$ cat config.mk
export PLATFORM = asap7
export DESIGN_NAME = rx_iq_packer
export DESIGN_NICKNAME = d
export VERILOG_FILES = /design/src/rtl/rx_iq_packer.sv
export SDC_FILE = /design/constraint.sdc
export NUM_CORES = 1
export LEC_CHECK = 0
export ABC_AREA = 0
export BUFFER_PORTS_ARGS = -buffer_cell BUFx3_ASAP7_75t_R
export CAP_MARGIN = 20
export CORE_MARGIN = 1.2
export CORE_UTILIZATION = 60
export CORNER = BC
export DETAILED_ROUTE_END_ITERATION = 6
export GPL_TIMING_DRIVEN = 0
export PLACE_DENSITY_LB_ADDON = 0.08
export SYNTH_ARGS = -nofsm -noshare
export SYNTH_HDL_FRONTEND = slang
export SYNTH_SLANG_ARGS = --single-unit
$ cat constraint.sdc
# times in ps, capacitances in fF
create_clock -name clk -period 220 [get_ports clk]
set_input_delay 0 -clock clk [delete_from_list [all_inputs] [get_ports clk]]
set_output_delay 0 -clock clk [all_outputs]
set_load 2 [all_outputs]
$ cat src/rtl/rx_iq_packer.sv
// Receive-side I/Q packer: queues 24-bit I/Q pairs and writes each as three 16-bit words.
// Define RX_OVERFLOW_CNT_EN to build the saturating dropped-sample counter.
module rx_iq_packer #(
  parameter int unsigned DEPTH = 4
) (
  input  logic        clk,
  input  logic        reset,
  input  logic [23:0] rx_I,
  input  logic [23:0] rx_Q,
  input  logic        rx_strobe,
  input  logic        enable,
  output logic [15:0] fifo_data,
  output logic        fifo_wrreq,
  input  logic        fifo_full,
  input  logic        clear_ovf,
  output logic        overflow,
  output logic [15:0] overflow_cnt,
  output logic        busy
);

  localparam int unsigned AddrW = (DEPTH > 1) ? $clog2(DEPTH) : 1;
  localparam int unsigned CntW  = $clog2(DEPTH) + 1;

  typedef enum logic [1:0] {StIdle, StW0, StW1, StW2} state_e;

  state_e            state_q, state_d;
  logic [47:0]       mem_q [DEPTH];
  logic [47:0]       hold_q;
  logic [AddrW-1:0]  wr_ptr_q, rd_ptr_q;
  logic [CntW-1:0]   count_q;
  logic              q_empty, q_full;
  logic              push, pop, drop;
  logic              overflow_q;

  assign q_empty = (count_q == '0);
  assign q_full  = (count_q == CntW'(DEPTH));
  // A pop in the same cycle never frees a slot for the incoming strobe.
  assign push    = rx_strobe & enable & ~q_full;
  assign drop    = rx_strobe & enable & q_full;

  always_ff @(posedge clk) begin
    if (push) begin
      mem_q[wr_ptr_q] <= {rx_I, rx_Q};
    end
  end

  always_ff @(posedge clk or negedge reset) begin
    if (!reset) begin
      wr_ptr_q <= '0;
      rd_ptr_q <= '0;
      count_q  <= '0;
    end else begin
      if (push) wr_ptr_q <= wr_ptr_q + AddrW'(1);
      if (pop)  rd_ptr_q <= rd_ptr_q + AddrW'(1);
      if (push && !pop) begin
        count_q <= count_q + CntW'(1);
      end else if (pop && !push) begin
        count_q <= count_q - CntW'(1);
      end
    end
  end

  always_ff @(posedge clk or negedge reset) begin
    if (!reset) begin
      state_q <= StIdle;
      hold_q  <= '0;
    end else begin
      state_q <= state_d;
      if (pop) hold_q <= mem_q[rd_ptr_q];
    end
  end

  // hold_q = {I, Q}; words are I[23:8], {I[7:0], Q[23:16]}, Q[15:0].
  always_comb begin
    state_d    = state_q;
    pop        = 1'b0;
    fifo_wrreq = 1'b0;
    fifo_data  = 16'h0000;
    unique case (state_q)
      StIdle: begin
        if (!q_empty) begin
          pop     = 1'b1;
          state_d = StW0;
        end
      end
      StW0: begin
        fifo_wrreq = ~fifo_full;
        fifo_data  = hold_q[47:32];
        if (!fifo_full) state_d = StW1;
      end
      StW1: begin
        fifo_wrreq = ~fifo_full;
        fifo_data  = hold_q[31:16];
        if (!fifo_full) state_d = StW2;
      end
      StW2: begin
        fifo_wrreq = ~fifo_full;
        fifo_data  = hold_q[15:0];
        if (!fifo_full) begin
          if (!q_empty) begin
            pop     = 1'b1;
            state_d = StW0;
          end else begin
            state_d = StIdle;
          end
        end
      end
      default: state_d = StIdle;
    endcase
  end

  // A drop in the same cycle as clear_ovf wins.
  always_ff @(posedge clk or negedge reset) begin
    if (!reset) begin
      overflow_q <= 1'b0;
    end else if (drop) begin
      overflow_q <= 1'b1;
    end else if (clear_ovf) begin
      overflow_q <= 1'b0;
    end
  end

`ifdef RX_OVERFLOW_CNT_EN
  logic [15:0] ovf_cnt_q;

  always_ff @(posedge clk or negedge reset) begin
    if (!reset) begin
      ovf_cnt_q <= 16'h0000;
    end else if (drop) begin
      if (clear_ovf) begin
        ovf_cnt_q <= 16'h0001;
      end else if (ovf_cnt_q != 16'hFFFF) begin
        ovf_cnt_q <= ovf_cnt_q + 16'h0001;
      end
    end else if (clear_ovf) begin
      ovf_cnt_q <= 16'h0000;
    end
  end

  assign overflow_cnt = ovf_cnt_q;
`else
  assign overflow_cnt = 16'h0000;
`endif

  assign overflow = overflow_q;
  assign busy     = ~q_empty | (state_q != StIdle);

endmodule

# Word-level counts from Yosys, hierarchy flattened
# Memory sizes are Yosys's and may differ from the RTL's. A register that Yosys moved wholly into a read port is not among the register bits.
# Cells that the tools add are included.
[totals]
register_bits = 10
ramBits = 192
n_memories = 1
output_inout_bits = 35
inputBits = 54
wordCells = 54
[memory_table]
columns = ["name", "depth", "width", "rd", "rd_clocked_by_memory_dff", "wr", "line", "source"]
rows = [
  ["mem_q", 4, 48, 1, 1, 1, "27", "logic [47:0] mem_q [DEPTH];"],
]
[op_classes]
reduce_logical = 12
muxes = 17
bitwise = 7
n_addsub = 4
eq_ne = 8
[op_table]
columns = ["op", "n"]
rows = [
  ["16-bit one-hot mux with 3 select lines", 1],
  ["1-bit 2-to-1 mux", 8],
  ["2-bit 2-to-1 mux", 4],
  ["2-bit inequality test (second input constant)", 4],
  ["2-bit one-hot mux with 4 select lines", 1],
  ["3-bit 2-to-1 mux", 2],
  ["2-bit nonzero test", 3],
  ["2-bit by 1-bit adder with 2-bit output (second input constant)", 2],
  ["2-bit == test (second input constant)", 2],
  ["4-bit AND reduction", 1],
  ["3-bit by 1-bit adder with 3-bit output (second input constant)", 1],
  ["1-bit bitwise AND", 3],
  ["3-bit == test (second input constant)", 1],
  ["1-bit zero test", 3],
  ["3-bit zero test", 1],
  ["1-bit inverter", 3],
  ["3-bit OR reduction", 1],
  ["3-bit by 1-bit subtractor with 3-bit output (second input constant)", 1],
  ["2-bit by 1-bit == test with 1-bit output (second input constant)", 1],
  ["1-bit logical AND", 2],
  ["2-bit zero test", 1],
  ["1-bit one-hot mux with 2 select lines", 1],
  ["1-bit bitwise OR", 1],
]

# Depth between registers and ports, before layout
# Gate-level depths: netlist of the first run.
[logic_depth]
ltp_word = 7
ltp_mapped = 8
mapped_depth_nobuf = 4

# Worst setup path before layout of the first run
# OpenSTA, ideal clock, no wires.
[synth_timing]
path_type = "register to register"
startpoint = "register count_q[1]"
endpoint = "memory mem_q[0][7]"
path_buffers = 3
stages_incl_launch_ff = 8
t_arrival_ps = 167.9
required_ps = 205.0
setup_time_ps = 15.0
period_less_slack_ps = 182.9
path_slack_ps = 37.1
path_cell_list = "DFFASRHQNx1 -> NAND2x2 -> OA211x2 -> BUFx6f -> BUFx12f -> BUFx12f -> AND3x1 -> AO21x2"
[synth_between]
elab_chain_len = 5
[synth_rtl]
columns = ["item", "line", "source"]
rows = [
  ["from (decl)", "30", "logic [CntW-1:0] count_q;"],
  ["from (signal assigned)", "56", "count_q <= count_q + CntW'(1);"],
  ["from (signal assigned)", "58", "count_q <= count_q - CntW'(1);"],
  ["3-bit == test", "36", "assign q_full = (count_q == CntW'(DEPTH));"],
  ["1-bit inverter", "38", "assign push = rx_strobe & enable & ~q_full;"],
  ["1-bit bitwise AND", "38", ""],
  ["1-bit 2-to-1 mux", "42", "if (push) begin"],
  ["1-bit 2-to-1 mux (not written as such)", "43", "mem_q[wr_ptr_q] <= {rx_I, rx_Q};"],
  ["to (decl)", "27", ""],
]
# Every way passes these cells.

# Worst setup path in the final report of the first run
[layout_timing]
startpoint = "register state_q[1]"
endpoint = "output port fifo_data[7]"
[layout_between]
elab_chain_len = 2
word_cells_on_any_way = 4
cone_classes = "3 x eq/ne; 1 x mux"
[layout_rtl]
columns = ["item", "line", "source"]
rows = [
  ["from (decl)", "26", "state_e state_q, state_d;"],
  ["from (signal assigned)", "65", "state_q <= StIdle;"],
  ["from (signal assigned)", "68", "state_q <= state_d;"],
  ["2-bit == test or 2-bit by 1-bit == test with 1-bit output (tied branches)", "79", "unique case (state_q)"],
  ["16-bit one-hot mux with 3 select lines (*)", "79", ""],
  ["to (decl)", "12", "output logic [15:0] fifo_data,"],
]
# Every way passes the cells marked *; elsewhere a longest branch is shown, timed or not.

==> results.txt, run 1 <==
Most numerous cell in the Yosys netlist - INVx1
Synthesized area per cell - 0.126 um2
Via density - 6.96
Die ar. - 381 um2
Die height - 19.5 um
Gp weighted congestion - 0.583
H-tree depth - 1
Initial Utilization - 0.616
Post-synthesis register bit count - 250
Number of buffers created by CTS - 29
Die Width - 19.5 um
I/O pin total - 89
Final std cells w/o fill - 2065
Post-Syn Area - 176 um2
Clock sinks - 250
GR Util M2 - 0.325
Post-synth cell types - 33
Routed WL per cell - 2.14 um
Yosys synthesis warning count - 1
Post-Synthesis Cells - 1396
Setup crit start - state_q[1]
Final worst path period share - 1.02
DR vias - 14379
GR Layer Usage M4 - 0.0310
GRT M3 Usage - 0.287
DP HPWL - 2.80 mm
Worst Hold Class - input port to flip-flop
Status - finished, violations left
CTS tree - built
Peak supply drop - 15.1 mV
Clk slew on worst S/H paths - 13 ps
Total GRT Usage - 0.137
Register area share after synthesis - 0.443
RSZ-0062 raised after global routing - true
Worst slew margin - 0.367
Worst setup SP type - flip-flop
Synth top area share - 0.318
Routed WL - 4.43 mm
Worst slew pin tran - 203 ps
Final Util - 0.782
Worst Path Required - 220 ps
Clk Latency, worst-skew pair - 75 ps
Most frequent cells after synthesis - 247 x INVx1, 192 x AND3x1, 192 x DFFHQNx1, 120 x AO21x2, 101 x NAND2x1
First-pass GRT wire length - 6.81 mm
Hold path startpoint - rx_strobe
Core area - 286 um2
Fmax - 4.47 GHz
Critical Path AT - 224 ps
FF-to-FF Start - wr_ptr_q[1]
Grt ovf - 0
Maximum clock insertion buffer count - 3
Failing checks - negative setup slack
Layout net count - 1973
CP endpoint kind - output pin
FFs w/ async S/R, synth - 0.232
Final setup viols - 16
DR DRC count - 0
Initial DRC Count - 361
Power per cell area - 46800 nW/um2
CP Class - flip-flop to output pin
Root buf cell - BUFx4
Ant diodes - 0
DR pass1 iterations - 4
FP Rows - 62
Final setup margin - -3.88 ps
Slew Limit Fails - 0
Minimum clock period - 224 ps
Largest net degree at the start of global routing - 59
Final Hold Fails - 0
Count of buffers from port buffering - 72
Setup Slack @ Placement - 17.2 ps
Final ANT Viol Nets - 0
Area delta synth->final - 26.9%
Layout cell share with drive strength beyond 1 - 0.473
Top Usage Layer GRT - M2
Crit-path max FO - 4
Biggest area consumer among synthesized cells - DFFHQNx1
Top_reg_cell synth - DFFHQNx1
MaxCap Viol Count - 0
Area contributors post-synth - DFFHQNx1 32%, DFFASRHQNx1 12%, AND3x1 9.5%, AO21x2 7.0%, OA211x2 6.6%
Post-layout total power - 10.5 mW
Static Leak - 135 nW
Inst Count DP - 1664
Vias in the first global route - 13165
Skew final - 5.70 ps
[area by class of cell]
cell class | instances | area [um2]
fill | 1394 | 62.3
clock buffer | 52 | 7.29
multi-input combinational | 765 | 75.2
tap | 124 | 3.62
tie | 74 | 3.24
timing repair buffer | 420 | 32.0
sequential | 250 | 78.0
inverter | 248 | 10.9
buffer | 131 | 13.1
clock inverter | 1 | 0.0729
[metrics by stage]
stage	setup TNS (ps)	hold WS, ps	cell area (um2)
2_1_floorplan	0	-16.9	179
3_3_place_gp	0	6.38	189
3_5_place_dp	0	6.75	189
4_1_cts	-28.7	0.335	223
5_1_grt	-161	0.281	223
6_report	-44.3	2.69	223
[cells in the final DEF, fill, tap and decap left out]
cell type      n
BUFx2        429
INVx1        246
AND3x1       192
DFFHQNx1     192
AO21x2       124
BUFx3        102
NAND2x1      100
OA211x2      100
AO21x1        87
DFFASRHQNx1   58
TIEHIx1       58
OA21x2        51
OR3x1         50
BUFx8         26
BUFx6f        18
OAI22x1       16
TIELOx1       16
BUFx4f        14
AND2x4        11
BUFx12f       10
AND2x2        10
NAND2x2        6
XNOR2x2        6
BUFx4          3
INVx2          2
NOR2x1         2
AND3x2         1
AOI21x1        1
NOR3x1         1
OR5x1          1
XOR2x2         1
OAI21x1        1
AND4x1         1
AO31x2         1
AOI211x1       1
OR2x2          1
BUFx24         1
INVx3          1
[what timing repair did]
action / in CTS / in global routing
pin swaps: 11 / 11
gates resized for setup: 27 / 9
cloned: 1 / 0
hold buffers: 339 / 1
hold endpoints to repair: 258 / 2
setup endpoints to repair: 16 / 22
setup buffers: 5 / 2
[sequential cells by signal, indices dropped and copies added (netlist names)]
register	cells
count_q	3
state_q	2
hold_q	48
wr_ptr_q	2
rd_ptr_q	2
overflow	1
mem_q	192
[path summary, 6_finish.rpt]
check / to / slack [ps] / depth (start not counted)
worst max-delay path: fifo_data[7] / -4 / 7
worst min-delay path: count_q[1] / 3 / 7
worst max register to register: mem_q[2][41] / 5 / 8
worst min register to register: mem_q[3][47] / 45 / 2
max in group asynchronous: hold_q[43] / 166 / 5
min in group asynchronous: hold_q[28] / 4 / 5
[critical path, stage by stage, from the launching register on]
cell and delay [ps]:
DFFASRHQNx1 39, BUFx3 18, BUFx6f 15, BUFx6f 14, AND2x4 13, AO21x1 20, OAI22x1 13, BUFx3 16
[cell families after synthesis]
group                     after synthesis  share of synthesized area
buffers and inverters                 379                      0.134
and+or+nand+nor                       376                      0.189
other                                   2                   0.000497
DFF                                   250                      0.443
xor gates and xnor gates                7                    0.00638
AOI/OAI and AO/OA                     382                      0.227
[metal layers]
| metal | up-vias | share of wire | routed length, um |
|---|---|---|---|
| M1 | 5548 | - | - |
| M2 | 7690 | 0.36 | 1570 |
| M3 | 1041 | 0.49 | 2190 |
| M4 | 100 | 0.13 | 565 |
| M5 | 0 | 0.022 | 98 |
| M6 | 0 | 0 | 0 |
| M7 | - | 0 | 0 |
[report_power, final]
part	internal, mW	switching (mW)
logic	2.80	2.53
clock network	0.802	0.618
registers	3.24	0.472
total	6.84	3.62
(Power assumes the default switching activity.)
==> run 2: changes to the inputs <==
--- a/config.mk
+++ b/config.mk
@@ -5,12 +5,13 @@
 export SDC_FILE = /design/constraint.sdc
 export NUM_CORES = 1
 export LEC_CHECK = 0
-export ABC_AREA = 0
+export ABC_AREA = 1
 export BUFFER_PORTS_ARGS = -buffer_cell BUFx3_ASAP7_75t_R
 export CAP_MARGIN = 20
 export CORE_MARGIN = 1.2
 export CORE_UTILIZATION = 60
 export CORNER = BC
+export CTS_BUF_LIST = BUFx8_ASAP7_75t_R
 export DETAILED_ROUTE_END_ITERATION = 6
 export GPL_TIMING_DRIVEN = 0
 export PLACE_DENSITY_LB_ADDON = 0.08
==> run 2 against run 1 <==
Largest power group unchanged. The flow now finishes without violations. Core utilization fell by 1.4 points. Sequential power grew 4%. Non-clock buffer count decreased by 99. Synthesized area shrank 6.7%. Power is 1.8% lower. Cell count fell by 14%. Clock-buffer cell count decreased by 21. Maximum frequency grew 2.5%. Worst setup slack better by 5.5 ps. Largest cell class unchanged. Combinational power down 3%. Worst hold slack got worse by 1.0 ps. Die area fell by 5.9%. Critical endpoint is now fifo_data[9].
==> results.txt, run 2 <==
Worst slew pin tran - 213 ps (+10.4 ps)
Worst setup SP type - flip-flop
Routed WL per cell - 2.25 um (+5.0%)
Die Width - 18.9 um (-3.0%)
Register area share after synthesis - 0.475 (+0.0318)
Post-Synthesis Cells - 1191 (-15%)
Fmax - 4.58 GHz (+2.5%)
FF+latch area - 78.0 um2 (unchanged)
Fill cells - 1339 (-3.9%)
Power per cell area - 50100 nW/um2 (+7.1%)
RSZ-0062 raised after global routing - true
Maximum clock insertion buffer count - 3 (unchanged)
Largest net degree at the start of global routing - 59 (unchanged)
Post-synthesis register bit count - 250 (unchanged)
Final Util - 0.768 (-0.0141)
Most common cell after layout, fill and taps aside - BUFx2
I/O pin total - 89 (unchanged)
CTS tree - built
Biggest area consumer among synthesized cells - DFFHQNx1
Final setup viols - 0 (-16)
Vias in the first global route - 11545 (-12%)
Count of buffers from port buffering - 72 (unchanged)
Static Leak - 118 nW (-13%)
Crit-path max FO - 10 (+6)
Layout net count - 1698 (-14%)
Multi-input logic area - 75.3 um2 (about the same)
FF-to-FF End - hold_q[8]
Initial DRC Count - 203 (-44%)
Post-Syn Area - 164 um2 (-6.7%)
MaxCap Viol Count - 0 (unchanged)
Hold path startpoint - rx_I[22]
Die ar. - 359 um2 (-5.9%)
FP Rows - 60 (-3.2%)
Clk slew on worst S/H paths - 12 ps (about the same)
Final ANT Viol Nets - 0 (unchanged)
Worst slew margin - 0.335 (-0.0324)
Final worst path period share - 0.993 (-0.0248)
Largest reg by FF count - mem_q
Status - finished, final reports clean
DP HPWL - 2.55 mm (-8.7%)
Area contributors post-synth - DFFHQNx1 34%, DFFASRHQNx1 13%, OA21x2 12%, AO21x1 12%, NAND2x1 10%
Die height - 18.9 um (-3.0%)
Area delta synth->final - 24.7%
Critical Path AT - 218 ps (-5 ps)
R2R setup slack - 5 ps (about the same)
FF-to-FF Start - state_q[0]
DR vias - 12677 (-12%)
Final Hold Fails - 0 (unchanged)
First-pass GRT wire length - 6.10 mm (-10%)
Total GRT Usage - 0.131 (-0.00563)
Gp weighted congestion - 0.589 (+1.0%)
Yosys synthesis warning count - 1 (unchanged)
Setup TNS - 0 ps (+44.3 ps)
Clock sinks - 250 (unchanged)
Via density - 7.11 (+2.1%)
Top_reg_cell synth - DFFHQNx1
Worst Hold Depth - 6 (-1)
Worst Hold Class - input port to flip-flop
FFs w/ async S/R, synth - 0.232 (unchanged)
Post-layout total power - 10.3 mW (-1.8%)
Synthesized area per cell - 0.138 um2 (+9.4%)
Reg2Reg Depth - 10 (+2)
Commonest non-fill, non-tap cells in the layout - 325 x BUFx2, 222 x AO21x1, 197 x NAND2x1
Layout cell share with drive strength beyond 1 - 0.441 (-0.0316)
Clk Latency, worst-skew pair - 65 ps (-9 ps)
Initial Utilization - 0.616 (-0.000740)
Core area - 267 um2 (-6.6%)
Grt ovf - 0 (unchanged)
Peak supply drop - 29.4 mV (+94%)
DR DRC count - 0 (unchanged)
H-tree depth - 1 (unchanged)
Number of buffers created by CTS - 29 (unchanged)
Most numerous cell in the Yosys netlist - AO21x1
Routed WL - 4.01 mm (-9.4%)
CP Class - flip-flop to output pin
DR pass1 iterations - 4 (unchanged)
Root buf cell - BUFx8
Top Registers - mem_q (192), hold_q (48), count_q (3)
Worst Path Required - 220 ps (about the same)
Skew final - 5.81 ps (+0.111 ps)
Slew Limit Fails - 0 (unchanged)
Synth top area share - 0.341 (+0.0229)
Hold-critical path endpoint - mem_q[0][46]
Ant diodes - 0 (unchanged)
Most frequent cells after synthesis - 222 x AO21x1, 197 x NAND2x1, 192 x DFFHQNx1, 192 x OA21x2, 68 x BUFx2
Post-synth cell types - 32 (-3.0%)
Minimum clock period - 218 ps (-5.45 ps)
Max reg flops - 192 (unchanged)
CP endpoint kind - output pin
run 2: changes by cell type after synthesis, moves of 96 or more:
cell / delta
AO21x1: +131
OA211x2: -100
AND3x1: -190
INVx1: -194
AO21x2: -120
NAND2x1: +96
OA21x2: +141
run 2: logic make-up after synthesis:
group	count (synthesis)	share of synthesized area
xor+xnor	7	0.00683
buf+inv	157	0.0678
other cells	2	0.000532
simple gates	287	0.158
flops	250	0.475
compound gates	488	0.292
run 2: worst max-delay path by stage:
| stage | start | to | slack, ps | depth (start not counted) |
|---|---|---|---|---|
| floorplan | count_q[0] | mem_q[1][15] | 19 | 7 |
| global route | state_q[1] | fifo_data[11] | -5 | 7 |
| CTS | state_q[0] | fifo_data[14] | 0.1 | 7 |
| finish | state_q[0] | fifo_data[9] | 2 | 7 |
| global placement | count_q[0] | mem_q[3][17] | -4 | 7 |
| detailed placement | count_q[0] | mem_q[3][15] | -4 | 7 |
run 2: stage by stage:
step / std cells / cell area [um2] / hold WS [ps] / worst slack, ps
floorplan: 1263 / 167 / -16.9 / 19.5
global placement: 1455 / 177 / 16.6 / -3.74
detailed placement: 1455 / 177 / 16.8 / -4.43
CTS: 1775 / 204 / 0.217 / 0.141
global route: 1783 / 205 / 0.138 / -5.41
finish: 1783 / 205 / 1.70 / 1.57
run 2: layout make-up:
cell class,count,area share
tie cells,74,0.0158
clock buffers,31,0.0265
flip-flops and latches,250,0.381
well taps,120,0.0171
repair buffers,350,0.132
plain buffers,102,0.0440
inverters,55,0.0124
clock inverters,19,0.00463
multi-input cells,782,0.367
run 2: timing repair:
item,in CTS,in global routing
endpoints found under the hold margin,258,2
gates cloned,1,0
hold buffers,259,1
endpoints found under the setup margin,49,43
gates resized for setup,15,6
pin swaps,1,1
setup buffers,10,7
run 2: routing by layer:
layer	wire length [um]	up-vias	track usage
M1	-	4787	-
M2	1400	6883	0.306
M3	2000	903	0.280
M4	496	102	0.0267
M5	109	2	0.0248
M6	2	0	0
M7	0	-	0
run 2: power by group:
group	internal [mW]	total (mW)	switching (mW)
Combinational	2.71	5.14	2.43
Sequential	3.24	3.87	0.629
Clock	0.657	1.27	0.609
run 2: worst max-delay path: stages, from the launching register on:
cell	delay, ps
DFFASRHQNx1	42
BUFx6f	16
BUFx6f	12
NOR2x2	9
INVx4	14
NOR2x1	12
AO221x1	27
BUFx3	16
==> run 3: changes to the inputs <==
--- a/config.mk
+++ b/config.mk
@@ -9,12 +9,13 @@
 export BUFFER_PORTS_ARGS = -buffer_cell BUFx3_ASAP7_75t_R
 export CAP_MARGIN = 20
 export CORE_MARGIN = 1.2
-export CORE_UTILIZATION = 60
+export CORE_UTILIZATION = 43
 export CORNER = BC
 export CTS_BUF_LIST = BUFx8_ASAP7_75t_R
 export DETAILED_ROUTE_END_ITERATION = 6
 export GPL_TIMING_DRIVEN = 0
 export PLACE_DENSITY_LB_ADDON = 0.08
+export SETUP_SLACK_MARGIN = 20.0
 export SYNTH_ARGS = -nofsm -noshare
 export SYNTH_HDL_FRONTEND = slang
 export SYNTH_SLANG_ARGS = --single-unit
==> run 3 against run 2 <==
The flow now finishes with violations (negative setup slack). Sequential share of layout area down 3.7 points. Clock power increased by 17%. Core utilization shrank 16 points. Sequential power grew 2%. Die area increased by 34%. Critical path depth rose by 3. Design area increased by 11%. Combinational power up 17%. Clock-buffer cell count increased by 9. Maximum frequency shrank 1.5%. Critical endpoint is now mem_q[0][35]. Largest cell class is now multi-input combinational cells. Highest routed layer is now M5.
==> results.txt, run 3 (synthesis results as in run 2) <==
CTS tree - built
Clk Latency, worst-skew pair - 66 ps (about the same)
Largest net degree at the start of global routing - 59 (unchanged)
Initial DRC Count - 225 (+11%)
Vias in the first global route - 11569 (+0.21%)
Final worst path period share - 1.01 (+0.0153)
Worst setup SP type - flip-flop
Most common cell after layout, fill and taps aside - BUFx2
CP delay by family, top - buffers and inverters
Power per cell area - 50400 nW/um2 (+0.46%)
DR DRC count - 0 (unchanged)
Area delta synth->final - 38.2%
Crit-path max FO - 10 (unchanged)
Via density - 6.85 (-3.6%)
Max reg flops - 192 (unchanged)
Initial Utilization - 0.440 (-0.176)
H-tree depth - 1 (unchanged)
R2R setup slack - -2 ps (-7 ps)
Root buf cell - BUFx8
Worst Hold Depth - 6 (unchanged)
Crit path cell chain - BUFx3 -> AND2x4 -> AOI21x1 -> AND2x4 -> NAND2x2 -> BUFx6f -> BUFx6f -> BUFx12f -> NAND2x2 -> OA21x2
Number of buffers created by CTS - 30 (+3.4%)
Count of buffers from port buffering - 72 (unchanged)
Largest reg by FF count - mem_q
Ant diodes - 0 (unchanged)
Gp weighted congestion - 0.575 (-2.3%)
Core area - 374 um2 (+40%)
Inst Count DP - 1477 (+1.5%)
Fmax - 4.51 GHz (-1.5%)
Worst Hold Class - input port to flip-flop
WP buf/inv - 4 (unchanged)
Commonest non-fill, non-tap cells in the layout - 306 x BUFx2, 222 x AO21x1, 192 x OA21x2, 192 x DFFHQNx1, 146 x NAND2x1
Final Util - 0.608 (-0.160)
Final Hold Fails - 0 (unchanged)
Clock sinks - 250 (unchanged)
Final setup viols - 7 (+7)
MaxCap Viol Count - 0 (unchanged)
First-pass GRT wire length - 6.57 mm (+7.7%)
Minimum clock period - 222 ps (+3.37 ps)
Maximum clock insertion buffer count - 3 (unchanged)
Routed WL per cell - 2.43 um (+8.1%)
Die height - 21.9 um (+16%)
Top Registers - mem_q (192), hold_q (48), count_q (3)
Layout cell share with drive strength beyond 1 - 0.511 (+0.0693)
Critical-path top delay cell - DFFASRHQNx1
Fill cells - 1994 (+49%)
Die Width - 21.9 um (+16%)
Final ANT Viol Nets - 0 (unchanged)
FP Rows - 71 (+18%)
RSZ-0062 raised after global routing - true
Hold path startpoint - rx_I[8]
Clk slew on worst S/H paths - 13 ps (about the same)
Grt ovf - 0 (unchanged)
Routed WL - 4.57 mm (+14%)
Skew final - 3.80 ps (-2.01 ps)
Worst Path Required - 277 ps (+57 ps)
Die ar. - 482 um2 (+34%)
Slew Limit Fails - 0 (unchanged)
Layout net count - 1769 (+4.2%)
CP endpoint kind - flip-flop
Worst slew margin - 0.351 (+0.0163)
FF-to-FF Start - count_q[1]
Final std cells w/o fill - 1881 (+5.5%)
CP peak stage delay - 43 ps (about the same)
Worst slew pin tran - 208 ps (-5.23 ps)
DR pass1 iterations - 5 (+1)
Reg2Reg Depth - 10 (unchanged)
Final setup margin - -1.79 ps (-3.37 ps)
Status - finished, violations left
Critical Path AT - 279 ps (+60 ps)
DR vias - 12889 (+1.7%)
CP Class - flip-flop to flip-flop
FF-to-FF End - mem_q[0][35]
Failing checks - negative setup slack
Static Leak - 153 nW (+30%)
DP HPWL - 2.84 mm (+11%)
Total GRT Usage - 0.109 (-0.0223)
Hold-critical path endpoint - mem_q[0][32]
I/O pin total - 89 (unchanged)
Peak supply drop - 15.1 mV (-49%)
-- run 3: cell types whose count changed in the layout (fill, tap and decap cells not counted), moves of 7 or more --
cell     before  now
BUFx12f       0   42
BUFx2       325  306
BUFx3       104  115
BUFx6f       18   54
BUFx8        31   40
INVx1        66   59
NAND2x1     197  146
NAND2x2       8   59
NOR2x1       41   24
NOR2x2        5   22
-- run 3: how the worst max path moves through the flow --
stage,startpoint,to,slack [ps],cells past startpoint
2_1_floorplan,count_q[0],mem_q[1][15],19,7
3_3_place_gp,count_q[0],mem_q[3][17],-9,7
3_5_place_dp,count_q[0],mem_q[3][19],-9,7
4_1_cts,state_q[0],fifo_data[14],-0.5,7
5_1_grt,state_q[0],fifo_data[12],-9,7
6_report,count_q[1],mem_q[0][35],-2,10
-- run 3: tightest hold or removal path: cells and delay by family --
family / cells / cell delay, ps
compound gates: 1 / 17
buf+inv: 5 / 61
-- run 3: timing repair --
item / in CTS / in global routing
pin swaps: 11 / 62
hold endpoints to repair: 259 / 2
endpoints found under the setup margin: 247 / 235
hold buffers: 258 / 1
cloned: 8 / 18
gates resized for setup: 79 / 220
setup buffers: 36 / 27
-- run 3: routing by layer --
layer  vias up  track usage  wire length, um
M1        4934            -                -
M2        7183        0.269             1840
M3         673        0.220             2220
M4          99       0.0227              409
M5           0       0.0182              112
M6           0            0                0
M7           -            0                0
-- run 3: metrics by stage --
| stage | area, um2 | worst slack [ps] | setup TNS [ps] | power [mW] | hold WS [ps] |
|---|---|---|---|---|---|
| CTS | 211 | -0.530 | -0.939 | 10.7 | 0.0913 |
| floorplan | 167 | 19.5 | 0 | 7.90 | -16.9 |
| finish | 227 | -1.79 | -9.38 | 11.4 | 2.56 |
| global route | 227 | -9.40 | -227 | 11.8 | 1.68 |
| global placement | 178 | -8.84 | -550 | 8.71 | 16.9 |
| detailed placement | 178 | -9.41 | -560 | 8.73 | 17.2 |
-- run 3: power by group --
part / switching, mW / total, mW / internal (mW) / leakage (nW)
registers: 0.703 / 3.94 / 3.24 / 34.2
logic: 2.68 / 6.01 / 3.33 / 112
clock network: 0.653 / 1.49 / 0.839 / 6.56
-- run 3: cell type report --
cell class	count	area (um2)	share of cell area
Timing Repair Buffer	420	37.4	0.165
Buffer	102	14.4	0.0636
Tie cell	74	3.24	0.0143
Inverter	55	2.62	0.0116
Tap cell	142	4.14	0.0182
Sequential cell	250	78.0	0.343
Clock buffer	40	7.00	0.0308
Multi-Input combinational cell	782	79.4	0.350
Clock inverter	16	0.889	0.00392
